File: src/rtl/acl_txbuf_ctrl_if.sv
// ACL TX buffer bus: MCU commit side, arqflowctrl decisions and encoder side.
// master drives the requests; slave is the buffer controller.
`timescale 1ns/1ps
interface acl_txbuf_ctrl_if #(
  parameter int LEN_W = 10
) ();
  logic             conns_new;
  logic             mcu_commit_p;
  logic [LEN_W-1:0] mcu_len;
  logic [1:0]       mcu_llid;
  logic             tx_slot_p;
  logic             sendnewpy;
  logic             sendoldpy;
  logic             send0py;
  logic             remote_go;
  logic             tx_rd_p;
  logic             wr_sel;
  logic             buf_full;
  logic             commit_err_p;
  logic             tx_valid;
  logic             tx_sel;
  logic [LEN_W-1:0] tx_len;
  logic [1:0]       tx_llid;
  logic [LEN_W-1:0] tx_rdaddr;
  logic             tx_rd_last;
  logic             tx_done_p;

  modport master (
    output conns_new, mcu_commit_p, mcu_len, mcu_llid,
    output tx_slot_p, sendnewpy, sendoldpy, send0py,
    output remote_go, tx_rd_p,
    input  wr_sel, buf_full, commit_err_p,
    input  tx_valid, tx_sel, tx_len, tx_llid,
    input  tx_rdaddr, tx_rd_last, tx_done_p
  );

  modport slave (
    input  conns_new, mcu_commit_p, mcu_len, mcu_llid,
    input  tx_slot_p, sendnewpy, sendoldpy, send0py,
    input  remote_go, tx_rd_p,
    output wr_sel, buf_full, commit_err_p,
    output tx_valid, tx_sel, tx_len, tx_llid,
    output tx_rdaddr, tx_rd_last, tx_done_p
  );
endinterface

File: src/rtl/acl_txbuf_ctrl.sv
// Ping-pong ACL TX payload buffer manager between MCU and packet encoder.
// Slots are filled at wp, transmitted from rp; acked slots return to MCU.
`timescale 1ns/1ps
module acl_txbuf_ctrl #(
  parameter int LEN_W   = 10,
  parameter int MAX_LEN = 339
) (
  input logic          clk_6M,
  input logic          rstz,
  acl_txbuf_ctrl_if.slave bus
);

  typedef enum logic {
    S_IDLE,
    S_INFL
  } st_t;

  localparam logic [LEN_W-1:0] MAX_L = LEN_W'(MAX_LEN);

  st_t              st_q, st_d;
  logic [1:0]       vld_q, vld_d;
  logic [LEN_W-1:0] len_q [2];
  logic [LEN_W-1:0] len_d [2];
  logic [1:0]       llid_q [2];
  logic [1:0]       llid_d [2];
  logic             wp_q, wp_d;
  logic             rp_q, rp_d;
  logic             txv_q, txv_d;
  logic             txsel_q, txsel_d;
  logic [LEN_W-1:0] txlen_q, txlen_d;
  logic [1:0]       txllid_q, txllid_d;
  logic [LEN_W-1:0] rdaddr_q, rdaddr_d;
  logic             done_q, done_d;
  logic             err_q, err_d;

  logic             commit_ok;
  logic             do_zero;
  logic             do_old;
  logic             do_new;
  logic             try_sel;
  logic             sel_idx;
  logic             rd_ok;

  // Decision terms; flush beats retransmit beats new payload.
  assign commit_ok = !vld_q[wp_q] && (bus.mcu_len <= MAX_L);
  assign do_zero   = bus.send0py;
  assign do_old    = bus.sendoldpy & ~bus.send0py;
  assign do_new    = bus.sendnewpy & ~bus.sendoldpy & ~bus.send0py;
  assign rd_ok     = txv_q && (txlen_q != '0)
                  && (rdaddr_q != txlen_q - 1'b1);

  // State register for FSM, slot table and registered outputs.
  always_ff @(posedge clk_6M or negedge rstz) begin
    if (!rstz) begin
      st_q     <= S_IDLE;
      vld_q    <= '0;
      len_q    <= '{default: '0};
      llid_q   <= '{default: '0};
      wp_q     <= 1'b0;
      rp_q     <= 1'b0;
      txv_q    <= 1'b0;
      txsel_q  <= 1'b0;
      txlen_q  <= '0;
      txllid_q <= '0;
      rdaddr_q <= '0;
      done_q   <= 1'b0;
      err_q    <= 1'b0;
    end else begin
      st_q     <= st_d;
      vld_q    <= vld_d;
      len_q    <= len_d;
      llid_q   <= llid_d;
      wp_q     <= wp_d;
      rp_q     <= rp_d;
      txv_q    <= txv_d;
      txsel_q  <= txsel_d;
      txlen_q  <= txlen_d;
      txllid_q <= txllid_d;
      rdaddr_q <= rdaddr_d;
      done_q   <= done_d;
      err_q    <= err_d;
    end
  end

  // Next state: commit, byte reads, TX slot decision, then conns_new wipe.
  always_comb begin
    st_d     = st_q;
    vld_d    = vld_q;
    len_d    = len_q;
    llid_d   = llid_q;
    wp_d     = wp_q;
    rp_d     = rp_q;
    txv_d    = txv_q;
    txsel_d  = txsel_q;
    txlen_d  = txlen_q;
    txllid_d = txllid_q;
    rdaddr_d = rdaddr_q;
    done_d   = 1'b0;
    err_d    = 1'b0;
    try_sel  = 1'b0;
    sel_idx  = rp_q;

    // Commit sees pre-cycle valid bits, so a free this cycle cannot help.
    if (bus.mcu_commit_p) begin
      if (commit_ok) begin
        vld_d[wp_q]  = 1'b1;
        len_d[wp_q]  = bus.mcu_len;
        llid_d[wp_q] = bus.mcu_llid;
        wp_d         = ~wp_q;
      end else begin
        err_d = 1'b1;
      end
    end

    if (bus.tx_rd_p && rd_ok) begin
      rdaddr_d = rdaddr_q + 1'b1;
    end

    if (bus.tx_slot_p) begin
      txv_d = 1'b0;
      unique case (st_q)
        S_INFL: begin
          unique case (1'b1)
            do_zero: begin
              vld_d[rp_q] = 1'b0;
              rp_d        = ~rp_q;
              done_d      = 1'b1;
              txv_d       = 1'b1;
              txlen_d     = '0;
              txllid_d    = 2'b01;
              rdaddr_d    = '0;
              st_d        = S_IDLE;
            end
            do_old: begin
              txv_d    = 1'b1;
              rdaddr_d = '0;
            end
            do_new: begin
              vld_d[rp_q] = 1'b0;
              rp_d        = ~rp_q;
              done_d      = 1'b1;
              st_d        = S_IDLE;
              try_sel     = 1'b1;
              sel_idx     = ~rp_q;
            end
            default: ;
          endcase
        end
        default: try_sel = 1'b1;
      endcase

      if (try_sel && vld_q[sel_idx] && bus.remote_go) begin
        txv_d    = 1'b1;
        txsel_d  = sel_idx;
        txlen_d  = len_q[sel_idx];
        txllid_d = llid_q[sel_idx];
        rdaddr_d = '0;
        rp_d     = sel_idx;
        st_d     = S_INFL;
      end
    end

    if (bus.conns_new) begin
      st_d     = S_IDLE;
      vld_d    = '0;
      len_d    = '{default: '0};
      llid_d   = '{default: '0};
      wp_d     = 1'b0;
      rp_d     = 1'b0;
      txv_d    = 1'b0;
      txsel_d  = 1'b0;
      txlen_d  = '0;
      txllid_d = '0;
      rdaddr_d = '0;
      done_d   = 1'b0;
      err_d    = 1'b0;
    end
  end

  assign bus.wr_sel       = wp_q;
  assign bus.buf_full     = vld_q[0] & vld_q[1];
  assign bus.commit_err_p = err_q;
  assign bus.tx_valid     = txv_q;
  assign bus.tx_sel       = txsel_q;
  assign bus.tx_len       = txlen_q;
  assign bus.tx_llid      = txllid_q;
  assign bus.tx_rdaddr    = rdaddr_q;
  assign bus.tx_rd_last   = (txlen_q != '0)
                         && (rdaddr_q == txlen_q - 1'b1);
  assign bus.tx_done_p    = done_q;

endmodule
File: src/flat_wrapper.sv
// flat-port wrapper written by rule: the top's interface ports become plain ports
module acl_txbuf_ctrl_flat 
#(
  parameter int LEN_W   = 10,
  parameter int MAX_LEN = 339
)
  (clk_6M, rstz, bus_conns_new, bus_mcu_commit_p, bus_mcu_len, bus_mcu_llid, bus_tx_slot_p, bus_sendnewpy, bus_sendoldpy, bus_send0py, bus_remote_go, bus_tx_rd_p, bus_wr_sel, bus_buf_full, bus_commit_err_p, bus_tx_valid, bus_tx_sel, bus_tx_len, bus_tx_llid, bus_tx_rdaddr, bus_tx_rd_last, bus_tx_done_p);
  acl_txbuf_ctrl_if #(.LEN_W(LEN_W)) bus_i ();
  input logic clk_6M;
  input logic rstz;
  input wire logic [$bits(bus_i.conns_new)-1:0] bus_conns_new;
  input wire logic [$bits(bus_i.mcu_commit_p)-1:0] bus_mcu_commit_p;
  input wire logic [$bits(bus_i.mcu_len)-1:0] bus_mcu_len;
  input wire logic [$bits(bus_i.mcu_llid)-1:0] bus_mcu_llid;
  input wire logic [$bits(bus_i.tx_slot_p)-1:0] bus_tx_slot_p;
  input wire logic [$bits(bus_i.sendnewpy)-1:0] bus_sendnewpy;
  input wire logic [$bits(bus_i.sendoldpy)-1:0] bus_sendoldpy;
  input wire logic [$bits(bus_i.send0py)-1:0] bus_send0py;
  input wire logic [$bits(bus_i.remote_go)-1:0] bus_remote_go;
  input wire logic [$bits(bus_i.tx_rd_p)-1:0] bus_tx_rd_p;
  output wire logic [$bits(bus_i.wr_sel)-1:0] bus_wr_sel;
  output wire logic [$bits(bus_i.buf_full)-1:0] bus_buf_full;
  output wire logic [$bits(bus_i.commit_err_p)-1:0] bus_commit_err_p;
  output wire logic [$bits(bus_i.tx_valid)-1:0] bus_tx_valid;
  output wire logic [$bits(bus_i.tx_sel)-1:0] bus_tx_sel;
  output wire logic [$bits(bus_i.tx_len)-1:0] bus_tx_len;
  output wire logic [$bits(bus_i.tx_llid)-1:0] bus_tx_llid;
  output wire logic [$bits(bus_i.tx_rdaddr)-1:0] bus_tx_rdaddr;
  output wire logic [$bits(bus_i.tx_rd_last)-1:0] bus_tx_rd_last;
  output wire logic [$bits(bus_i.tx_done_p)-1:0] bus_tx_done_p;
  assign bus_i.conns_new = bus_conns_new;
  assign bus_i.mcu_commit_p = bus_mcu_commit_p;
  assign bus_i.mcu_len = bus_mcu_len;
  assign bus_i.mcu_llid = bus_mcu_llid;
  assign bus_i.tx_slot_p = bus_tx_slot_p;
  assign bus_i.sendnewpy = bus_sendnewpy;
  assign bus_i.sendoldpy = bus_sendoldpy;
  assign bus_i.send0py = bus_send0py;
  assign bus_i.remote_go = bus_remote_go;
  assign bus_i.tx_rd_p = bus_tx_rd_p;
  assign bus_wr_sel = bus_i.wr_sel;
  assign bus_buf_full = bus_i.buf_full;
  assign bus_commit_err_p = bus_i.commit_err_p;
  assign bus_tx_valid = bus_i.tx_valid;
  assign bus_tx_sel = bus_i.tx_sel;
  assign bus_tx_len = bus_i.tx_len;
  assign bus_tx_llid = bus_i.tx_llid;
  assign bus_tx_rdaddr = bus_i.tx_rdaddr;
  assign bus_tx_rd_last = bus_i.tx_rd_last;
  assign bus_tx_done_p = bus_i.tx_done_p;
  acl_txbuf_ctrl #(.LEN_W(LEN_W), .MAX_LEN(MAX_LEN)) u_core (.clk_6M(clk_6M), .rstz(rstz), .bus(bus_i));
endmodule
File: config.mk
export PLATFORM = asap7
export DESIGN_NAME = acl_txbuf_ctrl_flat
export DESIGN_NICKNAME = d
export VERILOG_FILES = /design/src/rtl/acl_txbuf_ctrl_if.sv /design/src/rtl/acl_txbuf_ctrl.sv /design/src/flat_wrapper.sv
export SDC_FILE = /design/constraint.sdc
export NUM_CORES = 1
export LEC_CHECK = 0
export ABC_AREA = 1
export ABC_CLOCK_PERIOD_IN_PS = 390
export CORE_MARGIN = 0.5
export CORE_UTILIZATION = 55
export CORNER = TC
export CTS_BUF_LIST = BUFx16f_ASAP7_75t_R
export CTS_CLUSTER_DIAMETER = 50
export DETAILED_ROUTE_END_ITERATION = 16
export DONT_BUFFER_PORTS = 1
export PLACE_DENSITY = 0.76
export SYNTH_ARGS = -nofsm -noshare
export SYNTH_HDL_FRONTEND = slang
export SYNTH_SLANG_ARGS = --single-unit
File: constraint.sdc
# times in ps, capacitances in fF
create_clock -name clk_6M -period 390 [get_ports clk_6M]
set_clock_uncertainty 15 [all_clocks]
set_input_delay 117 -clock clk_6M [delete_from_list [all_inputs] [get_ports clk_6M]]
set_output_delay 117 -clock clk_6M [all_outputs]
set_load 2 [all_outputs]
File: asap7_excerpts/config.mk
# From asap7/config.mk (excerpt)
# A value set with ?= is a default, which the design's own settings replace.
export DONT_USE_CELLS          = *x1p*_ASAP7* *xp*_ASAP7*
export DONT_USE_CELLS          += SDF* ICG*
export PLACE_DENSITY ?= 0.60
export MIN_ROUTING_LAYER       ?= M2
export MIN_CLK_ROUTING_LAYER   ?= M4
export MAX_ROUTING_LAYER       ?= M7
File: asap7_excerpts/tech.lef
# From asap7/lef/asap7_tech_1x_201209.lef (excerpt)
LAYER M2
  TYPE ROUTING ;
  DIRECTION HORIZONTAL ;
  WIDTH 0.018 ;
  PITCH 0.045 0.036 ;
END M2
LAYER M3
  TYPE ROUTING ;
  DIRECTION VERTICAL ;
  PITCH 0.036 ;
  WIDTH 0.018 ;
END M3
LAYER M4
  TYPE ROUTING ;
  DIRECTION HORIZONTAL ;
  PITCH 0.048 ;
  WIDTH 0.024 ;
END M4
LAYER M5
  TYPE ROUTING ;
  DIRECTION VERTICAL ;
  PITCH 0.048 ;
  WIDTH 0.024 ;
END M5
LAYER M6
  TYPE ROUTING ;
  DIRECTION HORIZONTAL ;
  PITCH 0.064 ;
  WIDTH 0.032 ;
END M6
LAYER M7
  TYPE ROUTING ;
  DIRECTION VERTICAL ;
  PITCH 0.064 ;
  WIDTH 0.032 ;
  TYPE ROUTING ;
  DIRECTION VERTICAL ;
END M7
# From asap7/lef/asap7sc7p5t_28_R_1x_220121a.lef (excerpt)
SITE asap7sc7p5t
  CLASS CORE ;
  SIZE 0.054 BY 0.270 ;
END asap7sc7p5t
File: asap7_excerpts/setRC.tcl
# From asap7/setRC.tcl (excerpt)
# Resistance in kohm and capacitance in fF, per um of wire. Final timing uses extracted values instead.
set_layer_rc -layer M2 -resistance 4.62311E-02 -capacitance 1.84542E-01
set_layer_rc -layer M3 -resistance 3.63251E-02 -capacitance 1.53955E-01
set_layer_rc -layer M4 -resistance 2.03083E-02 -capacitance 1.89434E-01
set_layer_rc -layer M5 -resistance 1.93005E-02 -capacitance 1.71593E-01
set_layer_rc -layer M6 -resistance 1.18619E-02 -capacitance 1.76146E-01
set_layer_rc -layer M7 -resistance 1.25311E-02 -capacitance 1.47030E-01
set_wire_rc -signal -resistance 3.23151E-02 -capacitance 1.73323E-01
set_wire_rc -clock -resistance 5.13971E-02 -capacitance 1.44549E-01
File: asap7_excerpts/cells.lib
/* Excerpt of the cell library that the flow read, with its values unchanged. Cells: for some kinds
   of gate, the type with the most total area after synthesis (run 1). Some cells of the worst setup
   path after synthesis (run 1) are included. Some of that path's arcs have their delay table, in
   full. The other tables are samples, cut to their first index points. Units and nominal
   conditions, the same in each file, are given once. Everything else is left out. */
/* asap7/lib/NLDM/asap7sc7p5t_SEQ_RVT_TT_nldm_220123.lib */
library (asap7sc7p5t_SEQ_RVT_TT_nldm_220123) {
  delay_model : table_lookup;
  capacitive_load_unit (1,ff);
  leakage_power_unit : "1pW";
  time_unit : "1ps";
  voltage_unit : "1V";
  nom_temperature : 25;
  nom_voltage : 0.7;
  operating_conditions (PVT_0P7V_25C) {
    process : 1;
    temperature : 25;
    voltage : 0.7;
  }
  power_lut_template (passive_power_template_7x1) {
    variable_1 : input_transition_time;
  }
  cell (DFFASRHQNx1_ASAP7_75t_R) {
    area : 0.37908;
    leakage_power () {
      value : 288.555;
    }
    pin (QN) {
      direction : output;
      function : "IQN";
    }
    pin (CLK) {
      direction : input;
      capacitance : 0.462899;
      internal_power () {
        when : "(!D * !RESETN * !SETN * !QN)";
        rise_power (passive_power_template_7x1) {
          index_1 ("5, 10");
          values ( \
            "0.267014, 0.264108" \
          );
        }
      }
    }
    pin (D) {
      direction : input;
      capacitance : 0.561679;
    }
    pin (RESETN) {
      direction : input;
      capacitance : 0.73979;
    }
    pin (SETN) {
      direction : input;
      capacitance : 1.07945;
    }
    ff (IQN,IQNN) {
      clear : "!SETN";
      clocked_on : "CLK";
      next_state : "!D";
      preset : "!RESETN";
    }
  }
}
/* asap7/lib/NLDM/asap7sc7p5t_SIMPLE_RVT_TT_nldm_211120.lib.gz */
library (asap7sc7p5t_SIMPLE_RVT_TT_nldm_211120) {
  lu_table_template (delay_template_7x7_x1) {
    variable_1 : input_net_transition;
    variable_2 : total_output_net_capacitance;
  }
  power_lut_template (power_template_7x7_x1) {
    variable_1 : input_transition_time;
    variable_2 : total_output_net_capacitance;
  }
  cell (AND3x1_ASAP7_75t_R) {
    area : 0.08748;
    pin (Y) {
      direction : output;
      function : "(A * B * C)";
      timing () {
        related_pin : "B";
        timing_sense : positive_unate;
        timing_type : combinational;
        cell_rise (delay_template_7x7_x1) {
          index_1 ("5, 10, 20, 40, 80, 160, 320");
          index_2 ("0.72, 1.44, 2.88, 5.76, 11.52, 23.04, 46.08");
          values ( \
            "22.9573, 26.7061, 33.1734, 44.982, 67.8443, 113.285, 204.001", \
            "24.1001, 27.8392, 34.2918, 46.1185, 68.9829, 114.424, 205.138", \
            "26.3619, 30.0796, 36.5231, 48.3377, 71.2109, 116.645, 207.375", \
            "30.2558, 34.1009, 40.6426, 52.5282, 75.4107, 120.863, 211.598", \
            "36.0929, 39.9638, 46.6283, 58.6928, 81.8073, 127.282, 218.033", \
            "44.0733, 48.1499, 54.9234, 67.0659, 90.2441, 136.11, 226.82", \
            "55.2132, 59.7234, 66.812, 79.244, 102.313, 148.075, 239.221" \
          );
        }
      }
    }
    pin (A) {
      direction : input;
      capacitance : 0.589755;
    }
    pin (B) {
      direction : input;
      capacitance : 0.553015;
    }
    pin (C) {
      direction : input;
      capacitance : 0.55229;
    }
  }
  cell (NAND2x1_ASAP7_75t_R) {
    area : 0.08748;
    leakage_power () {
      value : 91.2355;
    }
    pin (Y) {
      direction : output;
      function : "(!A) + (!B)";
      timing () {
        related_pin : "B";
        timing_sense : negative_unate;
        timing_type : combinational;
        cell_rise (delay_template_7x7_x1) {
          index_1 ("5, 10, 20, 40, 80, 160, 320");
          index_2 ("0.72, 1.44, 2.88, 5.76, 11.52, 23.04, 46.08");
          values ( \
            "8.419, 11.4826, 17.3441, 28.825, 51.5979, 97.0323, 187.847", \
            "10.162, 13.1686, 19.0423, 30.5922, 53.3917, 98.8044, 189.635", \
            "13.3084, 16.7799, 22.6515, 34.1504, 57.0868, 102.469, 193.251", \
            "17.7759, 22.5123, 29.8862, 41.8162, 64.6018, 110.272, 200.694", \
            "24.1527, 30.6965, 40.686, 55.8825, 79.3889, 124.63, 215.237", \
            "33.4962, 42.2914, 56.0224, 77.1194, 108.249, 155.287, 246.146", \
            "47.5216, 58.9688, 78.0247, 106.629, 149.89, 212.137, 307.112" \
          );
        }
      }
      internal_power () {
        related_pin : "B";
        rise_power (power_template_7x7_x1) {
          index_1 ("5, 10, 20");
          index_2 ("0.72, 1.44, 2.88");
          values ( \
            "0.193895, 0.201608, 0.207855", \
            "0.186267, 0.19231, 0.1993", \
            "0.178721, 0.183319, 0.190284" \
          );
        }
      }
    }
    pin (A) {
      direction : input;
      capacitance : 0.990183;
    }
    pin (B) {
      direction : input;
      capacitance : 0.990331;
    }
  }
  cell (NOR2x1_ASAP7_75t_R) {
    area : 0.08748;
    leakage_power () {
      value : 82.0628;
    }
    pin (Y) {
      direction : output;
      function : "(!A * !B)";
    }
    pin (A) {
      direction : input;
      capacitance : 1.00136;
    }
    pin (B) {
      direction : input;
      capacitance : 1.01718;
    }
  }
  cell (OR3x1_ASAP7_75t_R) {
    area : 0.08748;
    pin (Y) {
      direction : output;
      function : "(A) + (B) + (C)";
      timing () {
        related_pin : "A";
        timing_sense : positive_unate;
        timing_type : combinational;
        cell_fall (delay_template_7x7_x1) {
          index_1 ("5, 10, 20, 40, 80, 160, 320");
          index_2 ("0.72, 1.44, 2.88, 5.76, 11.52, 23.04, 46.08");
          values ( \
            "25.7458, 29.3404, 35.2803, 45.5561, 64.7056, 102.143, 176.808", \
            "26.7856, 30.3813, 36.3023, 46.604, 65.7187, 103.179, 177.828", \
            "29.6559, 33.2429, 39.1567, 49.4658, 68.614, 106.062, 180.722", \
            "35.1281, 38.7962, 44.7739, 55.0552, 74.2353, 111.694, 186.353", \
            "43.2963, 47.0516, 53.1983, 63.8639, 83.2008, 120.714, 195.362", \
            "55.0486, 59.0514, 65.3853, 75.8466, 95.5756, 133.269, 208.129", \
            "72.1277, 76.5694, 83.3569, 94.335, 113.851, 151.605, 226.904" \
          );
        }
      }
    }
    pin (A) {
      direction : input;
      capacitance : 0.591509;
    }
    pin (B) {
      direction : input;
      capacitance : 0.553062;
    }
    pin (C) {
      direction : input;
      capacitance : 0.553348;
    }
  }
}
Cells and area after synthesis (run 1), for the excerpt's cell types.
Cells by type: DFFASRHQNx1 (number 55, area of all instances 20.849 µm²); NAND2x1 (number 45, area of all instances 3.937 µm²); NOR2x1 (number 44, area of all instances 3.849 µm²); AND3x1 (number 8, area of all instances 0.700 µm²); OR3x1 (number 3, area of all instances 0.262 µm²); types not in the excerpt (23) (number 245, area of all instances 23.226 µm²); all cells (number 400, area of all instances 52.823 µm²).

Cell delays on the worst setup path before layout (run 1). OpenSTA, ideal clock, no wires.

Path kind: input port to flip-flop. Input arrival: 117.0 ps.

Arc by arc: INVx1 (pins A -> Y, edge in and out fall -> rise, slew at the input 0.0 ps, fanout 3, load capacitance 1.68 fF, cell delay 9.0 ps, arrival at the output 126.0 ps); AND3x1 (pins B -> Y, edge in and out rise -> rise, slew at the input 16.5 ps, fanout 2, load capacitance 1.94 fF, cell delay 31.5 ps, arrival at the output 157.6 ps); NAND2x1 (pins B -> Y, edge in and out rise -> fall, slew at the input 23.1 ps, fanout 1, load capacitance 0.92 fF, cell delay 11.5 ps, arrival at the output 169.0 ps); XOR2x2 (pins A -> Y, edge in and out fall -> rise, slew at the input 13.1 ps, fanout 9, load capacitance 6.81 fF, cell delay 47.3 ps, arrival at the output 216.3 ps); INVx1 (pins A -> Y, edge in and out rise -> fall, slew at the input 35.4 ps, fanout 1, load capacitance 0.99 fF, cell delay 14.1 ps, arrival at the output 230.5 ps); NAND2x1 (pins B -> Y, edge in and out fall -> rise, slew at the input 15.3 ps, fanout 3, load capacitance 1.62 fF, cell delay 15.8 ps, arrival at the output 246.3 ps); AND2x2 (pins A -> Y, edge in and out rise -> rise, slew at the input 27.8 ps, fanout 2, load capacitance 1.19 fF, cell delay 24.0 ps, arrival at the output 270.3 ps); INVx1 (pins A -> Y, edge in and out rise -> fall, slew at the input 11.1 ps, fanout 3, load capacitance 1.74 fF, cell delay 11.5 ps, arrival at the output 281.8 ps); OR3x1 (pins A -> Y, edge in and out fall -> fall, slew at the input 14.3 ps, fanout 2, load capacitance 1.70 fF, cell delay 32.7 ps, arrival at the output 314.5 ps); BUFx3 (pins A -> Y, edge in and out fall -> fall, slew at the input 18.6 ps, fanout 10, load capacitance 10.70 fF, cell delay 33.1 ps, arrival at the output 347.6 ps); OAI22x1 (pins A1 -> Y, edge in and out fall -> rise, slew at the input 28.3 ps, fanout 1, load capacitance 0.56 fF, cell delay 14.5 ps, arrival at the output 362.1 ps).

Data arrival time: 362.1 ps. Data required time: 346.4 ps. Slack: -15.6 ps.

==> results of run 1 <==
cells by family (layout without fill, tap and decap cells):
group / after synthesis / count (layout) / share of synthesized area, %
AO/OA/AOI/OAI: 106 / 106 / 23.16
XOR/XNOR: 16 / 16 / 4.885
buffers and inverters: 97 / 120 / 9.661
flip-flops: 55 / 55 / 39.47
other: 1 / 55 / 0.08280
AND/OR/NAND/NOR: 125 / 125 / 22.74
final cells by class:
cell class / instances / area (µm²) / area share, %
clock inverter: 3 / 0.5103 / 0.8333
tie: 55 / 2.406 / 3.929
timing repair buffer: 32 / 3.062 / 5.000
clock buffer: 5 / 1.604 / 2.619
multi-input combinational: 247 / 27.02 / 44.12
sequential: 55 / 20.85 / 34.05
inverter: 80 / 3.689 / 6.024
tap: 72 / 2.100 / 3.429
worst max-delay path, delay by kind of cell (launching register included):
family                 cells  cell delay, ps
and+or+nand+nor            6             158
DFF                        1              76
buffers and inverters      1              14
AOI/OAI and AO/OA          1              11
per-stage QoR:
step / setup slack, ps / TNS (ps) / util [%] / area (µm²)
global route: -57.17 / -57.17 / 64.81 / 61.24
global placement: 2.748 / 0 / 62.25 / 58.82
detailed placement: -2.490 / -2.490 / 62.25 / 58.82
finish: -44.27 / -44.27 / 64.81 / 61.24
CTS: -45.24 / -45.24 / 64.78 / 61.21
floorplan: -0.3728 / -0.3728 / - / 55.52
per-layer routing:
layer	vias up	routed length (µm)	part of all wire, %	GRT usage (%)
M5	0	25	2.9	2.217
M3	196	448	51	21.30
M2	1861	310	36	23.00
M6	0	0	0	0
M4	34	87	10	2.643
M7	-	0	0	0
M1	1359	-	-	-
report_power, final:
part           leakage, µW  internal, µW  switching (µW)
Sequential         0.00790           110            8.08
Combinational       0.0353          84.1             117
Clock              0.00291          93.6            68.4
Total               0.0461           288             194
cell usage after synthesis, drive strengths merged:
cell type,count,area [µm²]
DFFASRHQN,55,20.85
INV,80,3.587
AO22,22,2.887
AND2,9,0.7873
NOR3,1,0.2916
OAI21,16,1.866
AOI21,22,2.566
OA21,5,0.5103
AND3,8,0.6998
BUF,17,1.516
XOR2,11,1.779
OA211,2,0.2333
OR3,3,0.2624
TIEHI,1,0.04374
AND4,2,0.2187
NOR2,47,4.287
NAND2,50,4.666
XNOR2,5,0.8019
AO21,26,2.274
NAND3,5,0.8019
OAI22,13,1.895
worst paths after layout:
kind                                      endpoint  slack, ps  depth (start not counted)
max in group asynchronous  u_core.bus.tx_rdaddr[8]        301                          0
min in group clk_6M          u_core.bus.tx_llid[1]         44                          1
hold reg to reg              u_core.bus.tx_llid[1]         44                          1
hold / removal                    u_core.llid_q[2]         36                          0
setup reg to reg           u_core.bus.tx_rdaddr[9]         20                         15
setup / recovery                    bus_tx_rd_last        -44                          8
state kept, by name (all words and copies together), names as in the netlist:
name / flops
u_core.bus.tx_llid: 2
u_core.llid_q: 4
u_core.bus.tx_rdaddr: 10
u_core.bus.tx_valid: 1
u_core.bus.wr_sel: 1
u_core.bus.tx_len: 10
u_core.rp_q: 1
u_core.st_q: 1
u_core.len_q: 20
u_core.vld_q: 2
u_core.bus.tx_sel: 1
u_core.bus.commit_err_p: 1
u_core.bus.tx_done_p: 1
repair_timing:
item | CTS | global route
setup endpoints to repair | 1 | 2
hold buffers | 0 | 0
resized for setup | 1 | 1
setup buffers | 3 | 0
endpoints found under the hold margin | 0 | 0
pin swaps | 1 | 0
gates cloned | 0 | 0
==> flow_summary.yaml, run 1 <==
die:
  die_area_um2: 116.6
  core.rowCount: 36
  io_pins: 51
  start_util_pct: 55.91
  die_x_um: 10.80
  coreArea_um2: 94.48
  die_y_um: 10.80
detailed_routing:
  firstDrtPassIters: 4
  postRouteWirelength_um: 871
  postRouteAntennaNets: 0
  vias_per_cell: 6.284
  first_iter_violations: 47
  wl_per_cell_um: 1.587
  remaining_drc_errors: 0
  dr_total_vias: 3450
critical_path:
  cp_slowest_cell: "DFFASRHQNx1"
  path_cells: "NAND2x2 -> NOR2x2 -> AND4x2 -> NOR2x1 -> INVx1 -> AOI21x1 -> NOR2x1 -> AND3x2"
  critPathMaxFanout: 5
  critPathKind: "register to output pin"
  crit_required_ps: 258
  endpoint_kind: "output pin"
  r2r-start: "u_core.bus.tx_len[2]"
  start_kind: "register"
  slowest_delay_ps: 76
  startpoint: "u_core.bus.tx_len[2]"
  cp.arrival_ps: 302
  crit_top_cell: "NOR2x1"
sta:
  setup_violations: 1
  setup_slack_ps: -44.27
  rsz0062_at_grt: "true"
  timing.final.crit_share_pct: 111.4
  hold_ws_ps: 36.23
  report.final.hold_viol_count: 0
  max_freq_mhz: 2303
  relSlewSlack_pct: 76.50
  slew_viol_final: 0
  fin_crit_ps: 434.3
  worstMarginPinSlew_ps: 75.19
run_status:
  status: "finished, violations left"
  violations: "setup timing"
logic_synthesis:
  avgSynthCellArea_um2: 0.1321
  ys_seq_area_share_pct: 39.47
  synth_seq_cells: 55
  synth_cells: 400
  yosysWarnings: 1
  ys_types: 28
  syn_area_um2: 52.82
clock_network:
  clk_pin_slew_worst_paths_ps: 14
  htreeDepth: 2
  clk_latency_ps: 42
  cts_tree: "done"
  clock_path_buffers: 2
  clkSinkCount: 55
  root_buffer: "BUFx16f"
  cts_buffers: 5
grt:
  grt_pass1_wl_um: 1476
  grt_max_degree: 56
  grt_usage_pct: 10.08
  grt_pass1_vias: 3249
  overflow: 0
place:
  dp_cells: 538
  numPortBuffers: 0
  gp_congestion: 0.5522
  hpwl_um: 694.1
final_layout:
  areaGrowthSynthToFinish_pct: 15.93
  final_cell_mix: "INVx1 (69), DFFASRHQNx1 (55), TIEHIx1 (55)"
  diodes: 0
  final_nets: 498
  final_cell_count_no_fill: 549
  fillers: 499
  drive_gt1_share_pct: 19.92
  layout_commonest_cell: "INVx1"
power_and_ir_drop:
  power.total_uw: 481.7
  p_per_area_nw_per_um2: 7867
  irDropWorstVdd_uv: 2900
  p_leak_uw: 0.04609
run:
  drv_cap: 0
hold_path:
  min_path_type: "input port to asynchronous set/reset pin"
(Power assumes the default switching activity.)
==> inputs of run 2 (changes only) <==
Settings changed: ABC_AREA 1 to unset, GPL_TIMING_DRIVEN set to 1.
==> run 2 against run 1 <==
Compared with the run above:
- the run still ends with setup timing unresolved
- non-clock buffer count down 9
- first-iteration DRC count up 55%
- hold slack better by 0.41 ps
- register-to-register slack worse by 6 ps
- via count down 8.9%
- critical endpoint unchanged
- largest cell class unchanged
- largest power group is now the clock network
==> flow_summary.yaml, run 2 <==
run_status:
  status: "finished, violations left"
  violations: "setup timing"
logic_synthesis:
  synth.most_common_cell: "INVx1"
  synth_cells: 324
  ys_seq_area_share_pct: 44.91
  async_reset_ff_share_pct: 100.0
  ys.flop_type: "DFFASRHQNx1"
  synth_top_cell_by_area: "DFFASRHQNx1"
  yosysWarnings: 1
  yosys-top-cells-area: "DFFASRHQNx1 (45%), INVx1 (5.5%), AO21x1 (5.1%)"
  avgSynthCellArea_um2: 0.1433
  ys_types: 35
  ys_top_cells_by_count: "INVx1 (58), DFFASRHQNx1 (55), AO21x1 (27)"
  syn_area_um2: 46.42
  synth_seq_cells: 55
  synth_top_area_share_pct: 44.91
clock_network:
  root_buffer: "BUFx16f"
  clk_pin_slew_worst_paths_ps: 13
  clkSinkCount: 55
  clk_latency_ps: 41
  clock_path_buffers: 2
  cts_buffers: 5
  cts_tree: "done"
  cts_hold_buf: 0
  htreeDepth: 2
critical_path:
  reg2regPathDepth: 9
  r2r-end: "u_core.bus.tx_rdaddr[9]"
  timing.reg2reg.setup_slack_ps: 14
  slowest_delay_ps: 62
  worstSetupEndpoint: "bus_tx_rd_last"
  cp.arrival_ps: 290
  path_cells: "AND4x2 -> AND5x2 -> AND2x4 -> XNOR2x2 -> OAI21x1 -> AND3x2"
  startpoint: "u_core.bus.tx_len[2]"
  endpoint_kind: "output pin"
  cp_slowest_cell: "DFFASRHQNx1"
  critPathMaxFanout: 4
  critPathKind: "register to output pin"
  r2r-start: "u_core.bus.tx_len[3]"
  crit_required_ps: 258
  start_kind: "register"
grt:
  grt_pass1_wl_um: 1378
  grt_usage_pct: 10.57
  grt_pass1_vias: 2873
  overflow: 0
  grt_max_degree: 56
sta:
  setup_slack_ps: -31.55
  relSlewSlack_pct: 71.13
  slew_viol_final: 0
  fin_crit_ps: 421.6
  rsz0062_at_grt: "true"
  report.final.hold_viol_count: 0
  max_freq_mhz: 2372
  worstMarginPinSlew_ps: 92.39
  hold_ws_ps: 36.64
  timing.final.crit_share_pct: 108.1
  fin_tns_setup_ps: -31.55
  setup_violations: 1
die:
  io_pins: 51
  die_y_um: 10.19
  core.rowCount: 33
  die_x_um: 10.19
  die_area_um2: 103.8
  coreArea_um2: 81.31
  start_util_pct: 57.09
detailed_routing:
  remaining_drc_errors: 0
  wl_per_cell_um: 1.860
  dr_total_vias: 3142
  firstDrtPassIters: 2
  postRouteAntennaNets: 0
  postRouteWirelength_um: 850
  vias_per_cell: 6.875
  first_iter_violations: 73
final_layout:
  layout_commonest_cell: "INVx1"
  drive_gt1_share_pct: 23.79
  regMostFlops: "u_core.len_q"
  areaGrowthSynthToFinish_pct: 14.38
  fin_area_um2: 53.10
  diodes: 0
  final_nets: 412
  largest_reg_flops: 20
  final_cell_mix: "INVx1 (58), DFFASRHQNx1 (55), TIEHIx1 (55)"
place:
  hpwl_um: 634.4
  place_area_um2: 50.56
  numPortBuffers: 0
  gp_congestion: 0.5377
power_and_ir_drop:
  p_per_area_nw_per_um2: 5382
  p_leak_uw: 0.04214
  power.total_uw: 285.8
  irDropWorstVdd_uv: 2243
hold_path:
  min_path_type: "input port to asynchronous set/reset pin"
run:
  drv_cap: 0
## run 2: per-stage QoR
| stage | setup slack, ps | utilization [%] | instances |
|---|---|---|---|
| floorplan | -7.649 | - | 378 |
| global route | -39.22 | 65.30 | 457 |
| detailed placement | 8.350 | 62.18 | 442 |
| global placement | 10.57 | 62.18 | 442 |
| CTS | -31.49 | 64.69 | 452 |
| finish | -31.55 | 65.30 | 457 |
## run 2: what timing repair did
item,in CTS,in global routing
pin swaps,4,3
resized for setup,1,0
setup buffers,2,5
setup endpoints to repair,1,2
## run 2: layer usage
layer	track usage, %	vias to the layer above	routed length (µm)
M1	-	1167	-
M2	23.91	1730	289
M3	22.44	213	437
M4	2.302	32	88
M5	2.933	0	35
M6	0	0	0
M7	0	-	0
## run 2: report_power, final
| group | switching, µW | internal [µW] |
|---|---|---|
| combinational | 17.4 | 11.2 |
| clock | 64.4 | 92.5 |
| sequential | 2.39 | 97.9 |
| total | 84.1 | 202 |
## run 2: cell families (layout without fill, tap and decap cells)
logic type	after synthesis	count (layout)	share of synthesized area, %
AO/OA/AOI/OAI	88	88	21.64
XOR/XNOR	16	16	5.590
buffers and inverters	77	90	9.045
flip-flops	55	55	44.91
other	1	55	0.09422
AND/OR/NAND/NOR	87	87	18.72
## run 2: cell type report
cell class                      instances  area, µm²
Fill cell                             446      28.21
Multi-Input combinational cell        191      21.35
Sequential cell                        55      20.85
Inverter                               59      2.595
Tie cell                               55      2.406
Timing Repair Buffer                   23      2.129
Tap cell                               66      1.925
Clock buffer                            5      1.604
Clock inverter                          3     0.2479
## run 2: worst min path at each step
stage	start	to	slack, ps	depth (start not counted)
6_report	rstz	u_core.bus.tx_done_p	37	0
5_1_grt	rstz	u_core.bus.tx_done_p	35	0
2_1_floorplan	u_core.bus.tx_llid[1]	u_core.bus.tx_llid[1]	40	1
3_5_place_dp	u_core.bus.tx_llid[1]	u_core.bus.tx_llid[1]	43	1
3_3_place_gp	u_core.bus.tx_llid[1]	u_core.bus.tx_llid[1]	42	1
4_1_cts	rstz	u_core.rp_q	36	0
## run 2: worst max-delay path: cells and delay by family (launching register included)
kind	cells	cell delay [ps]
AND/OR/NAND/NOR	4	140
flip-flops	1	62
XOR/XNOR	1	34
AO/OA/AOI/OAI	1	11
==> inputs of run 3 (changes only) <==
Settings changed: TNS_END_PERCENT set to 20.
==> run 3 against run 2 <==
Compared with the run above:
- the flow still finishes with violations (setup timing)
- critical path depth unchanged
- die area unchanged
- total power hardly changed
- setup slack about the same
- via count shrank 1.8%
- largest power group unchanged
- highest routed layer unchanged
==> flow_summary.yaml, run 3 (synthesized netlist as in run 2, its figures left out) <==
run_status:
  status: "finished, violations left"
  violations: "setup timing"
sta:
  report.final.hold_viol_count: 0
  setup_violations: 1
  timing.final.crit_share_pct: 108.1
  slew_viol_final: 0
  rsz0062_at_grt: "true"
  worstMarginPinSlew_ps: 97.10
  setup_slack_ps: -31.56
  fin_crit_ps: 421.6
  relSlewSlack_pct: 69.66
  max_freq_mhz: 2372
power_and_ir_drop:
  intPower_uw: 201.6
  p_seq_share_pct: 35.1
  irDropWorstVdd_uv: 2259
  p_switching_uw: 84.22
  switching_share_pct: 29.46
  p_leak_uw: 0.04089
  p_clk_share_pct: 54.9
  p_comb_share_pct: 10.0
  p_per_area_nw_per_um2: 5433
die:
  die_y_um: 10.19
  core.rowCount: 33
  coreArea_um2: 81.31
  die_area_um2: 103.8
  start_util_pct: 57.09
  io_pins: 51
  die_x_um: 10.19
run:
  drv_cap: 0
critical_path:
  start_kind: "register"
  r2r-start: "u_core.bus.tx_len[3]"
  critPathKind: "register to output pin"
  reg2regPathDepth: 9
  startpoint: "u_core.bus.tx_len[2]"
  endpoint_kind: "output pin"
  path_cells: "AND4x2 -> AND5x2 -> AND2x4 -> XNOR2x2 -> OAI21x1 -> AND3x2"
  crit_required_ps: 258
  cp.depth: 6
  timing.reg2reg.setup_slack_ps: 7
  critPathBufInv: 0
  r2r-end: "u_core.bus.tx_rdaddr[9]"
  critPathMaxFanout: 4
  cp_top_family: "simple AND/OR/NAND/NOR gates"
  cp.arrival_ps: 290
  slowest_delay_ps: 62
  worstSetupEndpoint: "bus_tx_rd_last"
  cp_slowest_cell: "DFFASRHQNx1"
clock_network:
  clock_path_buffers: 2
  cts_tree: "done"
  root_buffer: "BUFx16f"
  clk_pin_slew_worst_paths_ps: 13
  cts_buffers: 5
  clk_latency_ps: 42
  clkSinkCount: 55
  htreeDepth: 2
grt:
  grt_pass1_vias: 2873
  grt_pass1_wl_um: 1378
  grt_usage_pct: 10.57
  grt_max_degree: 56
  overflow: 0
detailed_routing:
  dr_total_vias: 3084
  remaining_drc_errors: 0
  postRouteWirelength_um: 838
  vias_per_cell: 6.823
  first_iter_violations: 59
  wl_per_cell_um: 1.854
  postRouteAntennaNets: 0
  firstDrtPassIters: 4
final_layout:
  regMostFlops: "u_core.len_q"
  diodes: 0
  areaGrowthSynthToFinish_pct: 13.32
  final_util_pct: 64.69
  layout_commonest_cell: "INVx1"
  fillers: 451
  drive_gt1_share_pct: 22.80
  final_nets: 407
  largest_reg_flops: 20
  final_cell_mix: "INVx1 (58), DFFASRHQNx1 (55), TIEHIx1 (55)"
place:
  gp_congestion: 0.5377
  hpwl_um: 634.4
  pre_cts_ws_ps: 8.350
  numPortBuffers: 0
hold_path:
  min_path_type: "input port to asynchronous set/reset pin"
## run 3: cell count changes in the layout (fill, tap and decap cells not counted)
| cell | previous run | this run |
|---|---|---|
| BUFx6f | 2 | 1 |
| BUFx3 | 21 | 17 |
## run 3: repair_timing
item	in CTS	in global routing
pin swaps	4	2
setup endpoints to repair	1	2
resized for setup	1	0
gates cloned	0	0
hold buffers	0	0
hold endpoints to repair	0	0
setup buffers	2	0
## run 3: cell type report
class / instances / area, µm² / share of cell area, %
flip-flops and latches: 55 / 20.85 / 39.63
multi-input cells: 191 / 21.35 / 40.58
well taps: 66 / 1.925 / 3.659
repair buffers: 18 / 1.633 / 3.104
tie cells: 55 / 2.406 / 4.573
clock buffers: 5 / 1.604 / 3.049
clock inverters: 3 / 0.2479 / 0.4712
inverters: 59 / 2.595 / 4.933
## run 3: power groups by stage
stage | Clock [µW] | Combinational (µW) | Sequential, µW
after global placement | 0 | 27.9 | 102
final | 157 | 28.6 | 100
after detailed placement | 0 | 28.2 | 102
after CTS | 158 | 28.4 | 100
after global routing | 162 | 30.2 | 100
after floorplan | 0 | 27.1 | 102
## run 3: per-stage QoR
stage	instance area [µm²]	instances	hold WS, ps	total power [µW]	TNS (ps)
final	52.60	452	36.68	285.8	-31.56
after global routing	52.60	452	35.21	292.5	-40.29
after CTS	52.60	452	36.14	286.7	-31.49
after detailed placement	50.56	442	43.12	130.6	0
after floorplan	48.78	378	40.07	128.9	-7.649
after global placement	50.56	442	42.49	130.2	0
## run 3: worst register-to-register path, stage by stage, from the launching register on
cell and delay [ps]:
DFFASRHQNx1 61, BUFx3 27, XOR2x2 34, XNOR2x2 34, OA21x2 17, OA211x2 38, BUFx3 22, NAND3x2 44
AND5x1 56, AO21x1 18
## run 3: layer usage
| layer | GRT usage [%] | vias up | routed length [µm] |
|---|---|---|---|
| M2 | 23.91 | 1683 | 283 |
| M7 | 0 | - | 0 |
| M4 | 2.302 | 34 | 87 |
| M6 | 0 | 0 | 0 |
| M1 | - | 1157 | - |
| M5 | 2.933 | 0 | 36 |
| M3 | 22.44 | 210 | 430 |
## run 3: worst min-delay path by stage
stage                               start                     to  cells after the start
finish                               rstz            u_core.rp_q                      0
global route                         rstz   u_core.bus.tx_done_p                      0
CTS                                  rstz            u_core.rp_q                      0
detailed placement  u_core.bus.tx_llid[1]  u_core.bus.tx_llid[1]                      1
global placement    u_core.bus.tx_llid[1]  u_core.bus.tx_llid[1]                      1
floorplan           u_core.bus.tx_llid[1]  u_core.bus.tx_llid[1]                      1
